**src/rtl/mc_controller.sv**
```systemverilog
// Multicycle MIPS main controller: Moore FSM sequencing fetch/decode/execute
// states, plus the combinational ALU decoder driven by the registered aluop.
module mc_controller (
  input  logic       clk,
  input  logic       reset,
  input  logic [5:0] op,
  input  logic [5:0] funct,
  input  logic       zero,
  output logic       memtoreg,
  output logic       regdst,
  output logic       lord,
  output logic       alusrca,
  output logic       irwrite,
  output logic       memwrite,
  output logic       pcen,
  output logic       regwrite,
  output logic [1:0] pcsrc,
  output logic [1:0] alusrcb,
  output logic [2:0] alucontrol
);

  localparam logic [3:0] FETCH    = 4'd0;
  localparam logic [3:0] DECODE   = 4'd1;
  localparam logic [3:0] MEMADR   = 4'd2;
  localparam logic [3:0] MEMRD    = 4'd3;
  localparam logic [3:0] MEMWB    = 4'd4;
  localparam logic [3:0] MEMWR    = 4'd5;
  localparam logic [3:0] EXECUTE  = 4'd6;
  localparam logic [3:0] ALUWB    = 4'd7;
  localparam logic [3:0] BRANCH   = 4'd8;
  localparam logic [3:0] ADDIEXEC = 4'd9;
  localparam logic [3:0] ADDIWB   = 4'd10;
  localparam logic [3:0] JUMP     = 4'd11;

  typedef struct packed {
    logic       memtoreg;
    logic       regdst;
    logic       lord;
    logic       alusrca;
    logic       irwrite;
    logic       memwrite;
    logic       regwrite;
    logic       pcwrite;
    logic       branch;
    logic [1:0] pcsrc;
    logic [1:0] alusrcb;
    logic [1:0] aluop;
  } ctrl_t;

  // Moore output table; unknown state codes decode to all-zero controls.
  function automatic ctrl_t ctrl_of(input logic [3:0] s);
    ctrl_t c;
    c = '0;
    case (s)
      FETCH:    begin c.irwrite = 1'b1; c.pcwrite = 1'b1; c.alusrcb = 2'b01; end
      DECODE:   c.alusrcb = 2'b11;
      MEMADR:   begin c.alusrca = 1'b1; c.alusrcb = 2'b10; end
      MEMRD:    c.lord = 1'b1;
      MEMWB:    begin c.memtoreg = 1'b1; c.regwrite = 1'b1; end
      MEMWR:    begin c.lord = 1'b1; c.memwrite = 1'b1; end
      EXECUTE:  begin c.alusrca = 1'b1; c.aluop = 2'b10; end
      ALUWB:    begin c.regdst = 1'b1; c.regwrite = 1'b1; end
      BRANCH:   begin c.alusrca = 1'b1; c.pcsrc = 2'b01; c.branch = 1'b1; c.aluop = 2'b01; end
      ADDIEXEC: begin c.alusrca = 1'b1; c.alusrcb = 2'b10; end
      ADDIWB:   c.regwrite = 1'b1;
      JUMP:     begin c.pcsrc = 2'b10; c.pcwrite = 1'b1; end
      default:  c = '0;
    endcase
    return c;
  endfunction

  logic [3:0] state_q, state_d;
  ctrl_t      ctrl_q, ctrl_d;

  // Next-state selection; anything without a successor returns to FETCH.
  always_comb begin
    state_d = FETCH;
    case (state_q)
      FETCH:    state_d = DECODE;
      DECODE: begin
        case (op)
          6'b100011, 6'b101011: state_d = MEMADR;
          6'b000000:            state_d = EXECUTE;
          6'b000100:            state_d = BRANCH;
          6'b001000:            state_d = ADDIEXEC;
          6'b000010:            state_d = JUMP;
          default:              state_d = FETCH;
        endcase
      end
      MEMADR: begin
        if (op == 6'b100011) state_d = MEMRD;
        else                 state_d = MEMWR;
      end
      MEMRD:    state_d = MEMWB;
      EXECUTE:  state_d = ALUWB;
      ADDIEXEC: state_d = ADDIWB;
      default:  state_d = FETCH;
    endcase
    ctrl_d = ctrl_of(state_d);
  end

  // Controls are registered alongside the state so outputs never glitch on decode.
  always_ff @(posedge clk or posedge reset) begin
    if (reset) begin
      state_q <= FETCH;
      ctrl_q  <= ctrl_of(FETCH);
    end else begin
      state_q <= state_d;
      ctrl_q  <= ctrl_d;
    end
  end

  // ALU decoder: funct only matters for R-type execution.
  always_comb begin
    alucontrol = 3'b010;
    case (ctrl_q.aluop)
      2'b00: alucontrol = 3'b010;
      2'b01: alucontrol = 3'b110;
      2'b10: begin
        case (funct)
          6'b100000: alucontrol = 3'b010;
          6'b100010: alucontrol = 3'b110;
          6'b100100: alucontrol = 3'b000;
          6'b100101: alucontrol = 3'b001;
          6'b101010: alucontrol = 3'b111;
          default:   alucontrol = 3'b010;
        endcase
      end
      default: alucontrol = 3'b010;
    endcase
  end

  assign memtoreg = ctrl_q.memtoreg;
  assign regdst   = ctrl_q.regdst;
  assign lord     = ctrl_q.lord;
  assign alusrca  = ctrl_q.alusrca;
  assign irwrite  = ctrl_q.irwrite;
  assign memwrite = ctrl_q.memwrite;
  assign regwrite = ctrl_q.regwrite;
  assign pcsrc    = ctrl_q.pcsrc;
  assign alusrcb  = ctrl_q.alusrcb;
  assign pcen     = ctrl_q.pcwrite | (ctrl_q.branch & zero);

endmodule

```
**config.mk**
```make
export PLATFORM = ihp-sg13g2
export DESIGN_NAME = mc_controller
export DESIGN_NICKNAME = d
export VERILOG_FILES = /design/src/rtl/mc_controller.sv
export SDC_FILE = /design/constraint.sdc
export NUM_CORES = 1
export LEC_CHECK = 0
export ABC_AREA = 1
export BUFFER_PORTS_ARGS = -buffer_cell sg13g2_buf_2
export CAP_MARGIN = 30
export CORE_AREA = 30 30 93 96
export DETAILED_ROUTE_END_ITERATION = 10
export DIE_AREA = 0 0 123 126
export GPL_ROUTABILITY_DRIVEN = 1
export GPL_TIMING_DRIVEN = 1
export PLACE_DENSITY_LB_ADDON = 0.3
export SETUP_SLACK_MARGIN = 0.3
export SLEW_MARGIN = 20
export SYNTH_ARGS = -nofsm -noshare
export SYNTH_HDL_FRONTEND = slang
export SYNTH_SLANG_ARGS = --single-unit
```
**constraint.sdc**
```tcl
create_clock -name clk -period 1.35 [get_ports clk]
set_clock_uncertainty 0.05 [all_clocks]
set_input_delay 0.405 -clock clk [delete_from_list [all_inputs] [get_ports clk]]
set_output_delay 0.405 -clock clk [all_outputs]
set_load 0.05 [all_outputs]
```
==> results of run 1 <==
==> logic make-up after synthesis <==
kind of cell / after synthesis / share of synthesized area (%)
flops: 17 / 49.1
buf+inv: 25 / 9.30
simple gates: 70 / 38.3
compound gates: 5 / 3.32
==> Yosys cell counts <==
cell / number
nand2_1: 18
nor2b_2: 2
nor2_2: 8
nor3_1: 2
inv_4: 1
inv_2: 5
nand3_1: 10
nor3_2: 3
nand2b_1: 1
nand2_2: 9
and2_1: 1
nor2_1: 11
dfrbpq_1: 17
nand3b_1: 2
buf_1: 4
inv_1: 15
o21ai_1: 3
a21oi_2: 2
nor2b_1: 3
==> what timing repair did <==
action,in CTS,in global routing
pin swaps,10,19
gates resized for setup,22,21
setup endpoints to repair,9,13
hold buffers,0,0
setup buffers,11,5
==> registers in the layout, indices dropped and copies added (netlist names) <==
| register | cells |
|---|---|
| state_q | 4 |
| alusrcb | 2 |
| ctrl_q | 2 |
| pcsrc | 2 |
| alusrca | 1 |
| irwrite | 1 |
| lord | 1 |
| memtoreg | 1 |
| memwrite | 1 |
| regdst | 1 |
| regwrite | 1 |
==> per-layer routing <==
layer   track usage, %  up-vias  wire (um)
Metal1               -      474          -
Metal2            8.96      360       2130
Metal3            4.21       21       1350
Metal4           0.448        0        181
Metal5               0        -          0
==> final cells by class <==
class,instances,area (um2),area share (%)
flip-flops and latches,17,842,33.7
multi-input cells,75,787,31.6
repair buffers,50,639,25.6
inverters,21,165,6.62
clock buffers,5,45.4,1.82
clock inverters,3,16.3,0.655
==> critical path: stages <==
cell and delay, ps:
buf_16 50, nand2_2 40, nor3_2 80, buf_1 100
nand3_1 80, o21ai_1 60, buf_4 150
==> stage by stage <==
step | std cells | TNS, ps
5_1_grt | 171 | -358
3_3_place_gp | 147 | -70.0
4_1_cts | 166 | -176
3_5_place_dp | 147 | -161
2_1_floorplan | 117 | -172
6_report | 171 | -165
==> layout by cell type (no fill, tap or decap), types with 2 or more instances in the layout <==
| cell | n |
|---|---|
| nand2_2 | 19 |
| nor3_2 | 5 |
| inv_1 | 14 |
| inv_4 | 3 |
| nand2_1 | 8 |
| nor2b_2 | 4 |
| buf_8 | 6 |
| buf_4 | 4 |
| dfrbpq_1 | 12 |
| a21oi_2 | 2 |
| buf_2 | 24 |
| nand3b_1 | 2 |
| o21ai_1 | 3 |
| nor2_1 | 6 |
| dfrbpq_2 | 5 |
| buf_16 | 3 |
| nand3_1 | 10 |
| inv_8 | 2 |
| buf_1 | 18 |
| inv_2 | 5 |
| nor2_2 | 13 |
==> worst paths after layout <==
| path | end | slack, ps | startpoint |
|---|---|---|---|
| worst max register to register | memwrite$_DFF_PP0_ | 290 | state_q[3]$_DFF_PP0_ |
| worst min-delay path | memtoreg$_DFF_PP0_ | 270 | state_q[0]$_DFF_PP0_ |
| max in group asynchronous | memtoreg$_DFF_PP0_ | 530 | reset |
| worst min register to register | memtoreg$_DFF_PP0_ | 270 | state_q[0]$_DFF_PP0_ |
| worst max-delay path | alucontrol[0] | -80 | funct[5] |
| min in group asynchronous | pcsrc[0]$_DFF_PP0_ | 450 | reset |
==> power breakdown <==
group	switching [uW]	total, uW	internal, uW
Combinational	349	543	195
Clock	105	186	79.9
Sequential	26.1	859	833
Total	480	1590	1110
==> impl_summary.log, run 1 <==
INFO  metric yosys.cell_types.count = 19
INFO  metric synth-warning-count = 1
INFO  metric via_count = 855
INFO  metric synth.top_cell.area_share = ~49%
INFO  metric fp-row-count = 17
INFO  metric clock-sinks = 17
INFO  metric detailedPlacementHpwl = 2.92 mm
INFO  metric tapCellCount = 0
INFO  metric setup_crit_path_kind = input port to primary output
INFO  metric initial_utilization = between 40% and 50%
INFO  metric synth.yosys.seq_area_share = 49.1%
INFO  metric final_layout_size_suffix_gt1_share = between 50% and 60%
INFO  metric cts_tree = built
INFO  metric aggregate_global_routing_overflow = 0
INFO  metric antenna_violations_before_repair = 0
INFO  metric floorplan.die.height = ~130 um
INFO  metric ys_top_cells_by_area = dfrbpq_1 (49%), nand2_1 (7.7%), nand2_2 (5.8%), nand3_1 (5.3%), nor2_2 (5.1%)
INFO  metric io_pins = 30
INFO  metric drv_fanout = 0
INFO  metric placement.setup.worst_slack = -117 ps
INFO  metric cellPowerDensity = approximately 640 mW/mm2
INFO  metric worstPathArrival = between 900 and 1000 ps
INFO  metric ff2ff_path_depth = 9
INFO  metric static-leakage-power = around 0.12 uW
INFO  metric gr-usage-all-layers = roughly 3.2%
INFO  metric area.growth.synth_to_final = 47.1%
INFO  metric buffer_ports.inserted = 29
INFO  metric worstSetupStartpointType = input port
INFO  metric route.antenna.remaining_nets = 0
INFO  metric endpoint_kind = primary output
INFO  metric finalWirelength = between 3 and 4 mm
INFO  metric slew_of_the_pin_with_the_lowest_slew_margin = approximately 200 ps
INFO  metric area_of_all_placed_cells_without_fillers = 0.00249 mm2
INFO  metric slew_headroom = between 90% and 100%
INFO  metric final-setup-viol-count = 2
INFO  metric grt_pass1_vias = 871
INFO  metric cts_htree_levels = 2
INFO  metric layout_min_cycle_time = 1430 ps
INFO  metric design.core.area = 0.00401 mm2
INFO  metric rsz0062_at_grt = true
INFO  metric routed_via_density = approximately 5
INFO  metric dr.first_iter.drc_count = 38
INFO  metric insertion_delay = between 150 and 200 ps
INFO  metric chipWidth = about 120 um
INFO  metric postSynthRegisterBits = 17
INFO  metric filler_cells_inserted = 216
INFO  metric syn-instance-count = around 120
INFO  metric grt_first_pass_wirelength = between 5 and 6 mm
INFO  metric clkSlewWorstSetupHoldPaths = 50 ps
INFO  metric timing.hold.worst_path_depth = 2
INFO  metric fin_nets = 185
INFO  metric ir_worst_vdd = about 0.0047 V
INFO  metric violations = setup timing
INFO  metric detail_route.wl_per_cell = about 21 um
INFO  metric syn-mean-instance-area = between 10 and 15 um2
INFO  metric diodes = 0
INFO  metric finalPower = 1590 uW
INFO  metric status = finished with violations
INFO  metric grt_start_max_net_pins = 9
INFO  metric cts-root-buf = buf_2
INFO  metric design.die.area = 0.0155 mm2
INFO  metric placement.cell_area = ~0.002 mm2
INFO  metric class_of_the_tightest_hold_or_removal_check = register to register
INFO  metric fin_ws = -83.8 ps
INFO  metric finalHoldViolCount = 0
INFO  metric synthesis.nets = 132
INFO  metric period_share = 106%
INFO  metric routability_driven_placement_congestion_ratio = just over 0.5
INFO  metric synth_top_cell_by_area = dfrbpq_1
INFO  metric number_of_slew_limit_violations_in_the_final_report = 0
INFO  metric synth_area = between 0.0015 and 0.002 mm2
INFO  metric worst_ep_required_time = about 900 ps
INFO  metric critical_path.max_fanout = 2
INFO  metric finalHoldWorstSlack = between 200 and 300 ps
INFO  metric postLayoutCoreUtil = between 60% and 70%
INFO  metric cts_buf_count = 5
INFO  metric fmax = 697 MHz
INFO  metric maxCapViolations = 0
INFO  metric drc = 0
INFO  metric detailedRoute.firstPassIterationCount = 4
INFO  metric ctsLongestPathBuffers = 2
Note: power is estimated with default switching activity, not from simulation.
==> run 2, diff against run 1 <==
PLACE_DENSITY_LB_ADDON = 0.08   (was 0.3)
==> impl_summary.log, run 2 (synthesized netlist as in run 1, its figures left out) <==
INFO  metric buffer_ports.inserted = 29 (unchanged)
INFO  metric placement.cell_area = 0.00204 mm2 (was 0.00203 mm2)
INFO  metric floorplan.die.height = 126 um (unchanged)
INFO  metric reg2reg_to = alusrcb[1]$_DFF_PP0_ (was memwrite$_DFF_PP0_)
INFO  metric final-setup-viol-count = 2 (unchanged)
INFO  metric design.core.area = 0.00401 mm2 (unchanged)
INFO  metric area_of_all_placed_cells_without_fillers = 0.00244 mm2 (was 0.00249 mm2)
INFO  metric route.antenna.remaining_nets = 0 (unchanged)
INFO  metric status = finished with violations (unchanged)
INFO  metric clock-sinks = 17 (unchanged)
INFO  metric aggregate_global_routing_overflow = 0 (unchanged)
INFO  metric worstPathArrival = 990 ps (was 980 ps)
INFO  metric top_register = state_q (unchanged)
INFO  metric ff2ff_path_depth = 9 (unchanged)
INFO  metric layout_min_cycle_time = 1440 ps (was 1430 ps)
INFO  metric fmax = 693 MHz (was 697 MHz)
INFO  metric cts_htree_levels = 2 (unchanged)
INFO  metric cellPowerDensity = 645 mW/mm2 (was 637 mW/mm2)
INFO  metric ctsLongestPathBuffers = 2 (unchanged)
INFO  metric rsz0062_at_grt = true (unchanged)
INFO  metric fp-row-count = 17 (unchanged)
INFO  metric design.die.area = 0.0155 mm2 (unchanged)
INFO  metric filler_cells_inserted = 223 (was 216)
INFO  metric largest_register_ffs = 4 (unchanged)
INFO  metric launching_point_of_the_worst_reg2reg_path = state_q[3]$_DFF_PP0_ (unchanged)
INFO  metric class_of_the_tightest_hold_or_removal_check = register to register (unchanged)
INFO  metric static-leakage-power = 0.117 uW (was 0.115 uW)
INFO  metric critical_path.cell_chain = buf_16, nand2_2, nor3_2, buf_1, nand3_1, o21ai_1, buf_4 (unchanged)
INFO  metric tapCellCount = 0 (unchanged)
INFO  metric fin_nets = 180 (was 185)
INFO  metric antenna_violations_before_repair = 0 (unchanged)
INFO  metric ctsHoldBuffers = 0 (unchanged)
INFO  metric cts-root-buf = buf_2 (unchanged)
INFO  metric detailedRoute.firstPassIterationCount = 4 (unchanged)
INFO  metric finalWirelength = 3.67 mm (was 3.66 mm)
INFO  metric period_share = 107% (was 106%)
INFO  metric crit_path_end = alucontrol[0] (unchanged)
INFO  metric drv_fanout = 0 (unchanged)
INFO  metric io_pins = 30 (unchanged)
INFO  metric crit_slowest_cell = buf_4 (unchanged)
INFO  metric postLayoutCoreUtil = 60.8% (was 62.2%)
INFO  metric diodes = 0 (unchanged)
INFO  metric slowest_delay = 160 ps (was 150 ps)
INFO  metric drc = 0 (unchanged)
INFO  metric violations = setup timing (unchanged)
INFO  metric regToRegSetupSlack = 280 ps (was 290 ps)
INFO  metric number_of_slew_limit_violations_in_the_final_report = 0 (unchanged)
INFO  metric endpoint_kind = primary output (unchanged)
INFO  metric detail_route.wl_per_cell = 22.1 um (was 21.4 um)
INFO  metric ir_worst_vdd = 0.00293 V (was 0.00473 V)
INFO  metric final_layout_size_suffix_gt1_share = 53.6% (was 56.1%)
INFO  metric worst_ep_required_time = 900 ps (about the same)
INFO  metric via_count = 791 (was 855)
INFO  metric cts_tree = built (unchanged)
INFO  metric area.growth.synth_to_final = 43.7% (was 47.1%)
INFO  metric slew_of_the_pin_with_the_lowest_slew_margin = 217 ps (was 199 ps)
INFO  metric grt_pass1_vias = 813 (was 871)
INFO  metric finalHoldViolCount = 0 (unchanged)
INFO  metric mostFrequentLayoutCells = buf_2 (23), nand2_2 (18), buf_1 (16), inv_1 (14), dfrbpq_1 (13) (was buf_2 (24), nand2_2 (19), buf_1 (18), inv_1 (14), nor2_2 (13))
INFO  metric cts_buf_count = 5 (unchanged)
INFO  metric initial_utilization = 42.3% (unchanged)
INFO  metric fin_ws = -92.4 ps (was -83.8 ps)
INFO  metric clkSlewWorstSetupHoldPaths = 50 ps (about the same)
INFO  metric critical_path_launch_point = funct[5] (unchanged)
INFO  metric finalHoldWorstSlack = 275 ps (was 271 ps)
INFO  metric grt_first_pass_wirelength = 5.57 mm (was 5.44 mm)
INFO  metric chipWidth = 123 um (unchanged)
INFO  metric worstSetupStartpointType = input port (unchanged)
INFO  metric routability_driven_placement_congestion_ratio = 0.532 (was 0.520)
INFO  metric grt_start_max_net_pins = 9 (unchanged)
INFO  metric dr.first_iter.drc_count = 50 (was 38)
INFO  metric layout_commonest_cell = buf_2 (unchanged)
INFO  metric maxCapViolations = 0 (unchanged)
INFO  metric insertion_delay = 190 ps (was 180 ps)
INFO  metric gr-usage-all-layers = 3.35% (was 3.23%)
INFO  metric setup_crit_path_kind = input port to primary output (unchanged)
INFO  metric detailedPlacementHpwl = 2.89 mm (was 2.92 mm)
INFO  metric slew_headroom = 91.3% (was 92.0%)
INFO  metric routed_via_density = 4.77 (was 5.00)
INFO  metric critical_path.max_fanout = 2 (unchanged)
## run 2: worst min-delay path by stage
stage / start / cells after the start / slack [ps] / to
detailed placement: state_q[0]$_DFF_PP0_ / 2 / 260 / memtoreg$_DFF_PP0_
global placement: state_q[0]$_DFF_PP0_ / 2 / 250 / memtoreg$_DFF_PP0_
floorplan: state_q[0]$_DFF_PP0_ / 2 / 240 / memtoreg$_DFF_PP0_
CTS: op[2] / 2 / 280 / ctrl_q[1]$_DFF_PP0_
global route: op[2] / 2 / 260 / ctrl_q[1]$_DFF_PP0_
finish: state_q[0]$_DFF_PP0_ / 2 / 280 / memtoreg$_DFF_PP0_
## run 2: per-layer routing
metal	global-route usage [%]	up-vias	routed length, um
Metal5	0	-	0
Metal3	4.73	2	1400
Metal1	-	462	-
Metal2	9.26	327	2260
Metal4	0	0	5
## run 2: timing repair
action	CTS	global route
hold endpoints to repair	0	0
endpoints found under the setup margin	9	12
pin swaps	13	8
setup buffers	5	5
resized for setup	26	8
## run 2: cell type report
class	count	area (um2)	area share, %
clock inverters	3	16.3	0.670
multi-input cells	75	775	31.8
repair buffers	45	590	24.2
inverters	21	172	7.07
clock buffers	5	45.4	1.86
flip-flops and latches	17	840	34.4
## run 2: through the flow
stage	worst slack, ps	cells	TNS [ps]	power, uW
after CTS	-83.4	161	-105	1570
after global routing	-163	166	-324	1640
final	-92.4	166	-182	1570
after detailed placement	-99.1	148	-140	1330
after floorplan	-172	117	-172	1210
after global placement	-62.3	148	-75.9	1330
## run 2: critical path, delay by kind of cell
family,cells,cell delay (ps)
buf+inv,3,320
simple gates,3,220
compound gates,1,60
## run 2: power breakdown
part           switching [uW]  internal, uW
registers                26.3           832
logic                     341           182
clock network             111          80.0
total                     479          1090
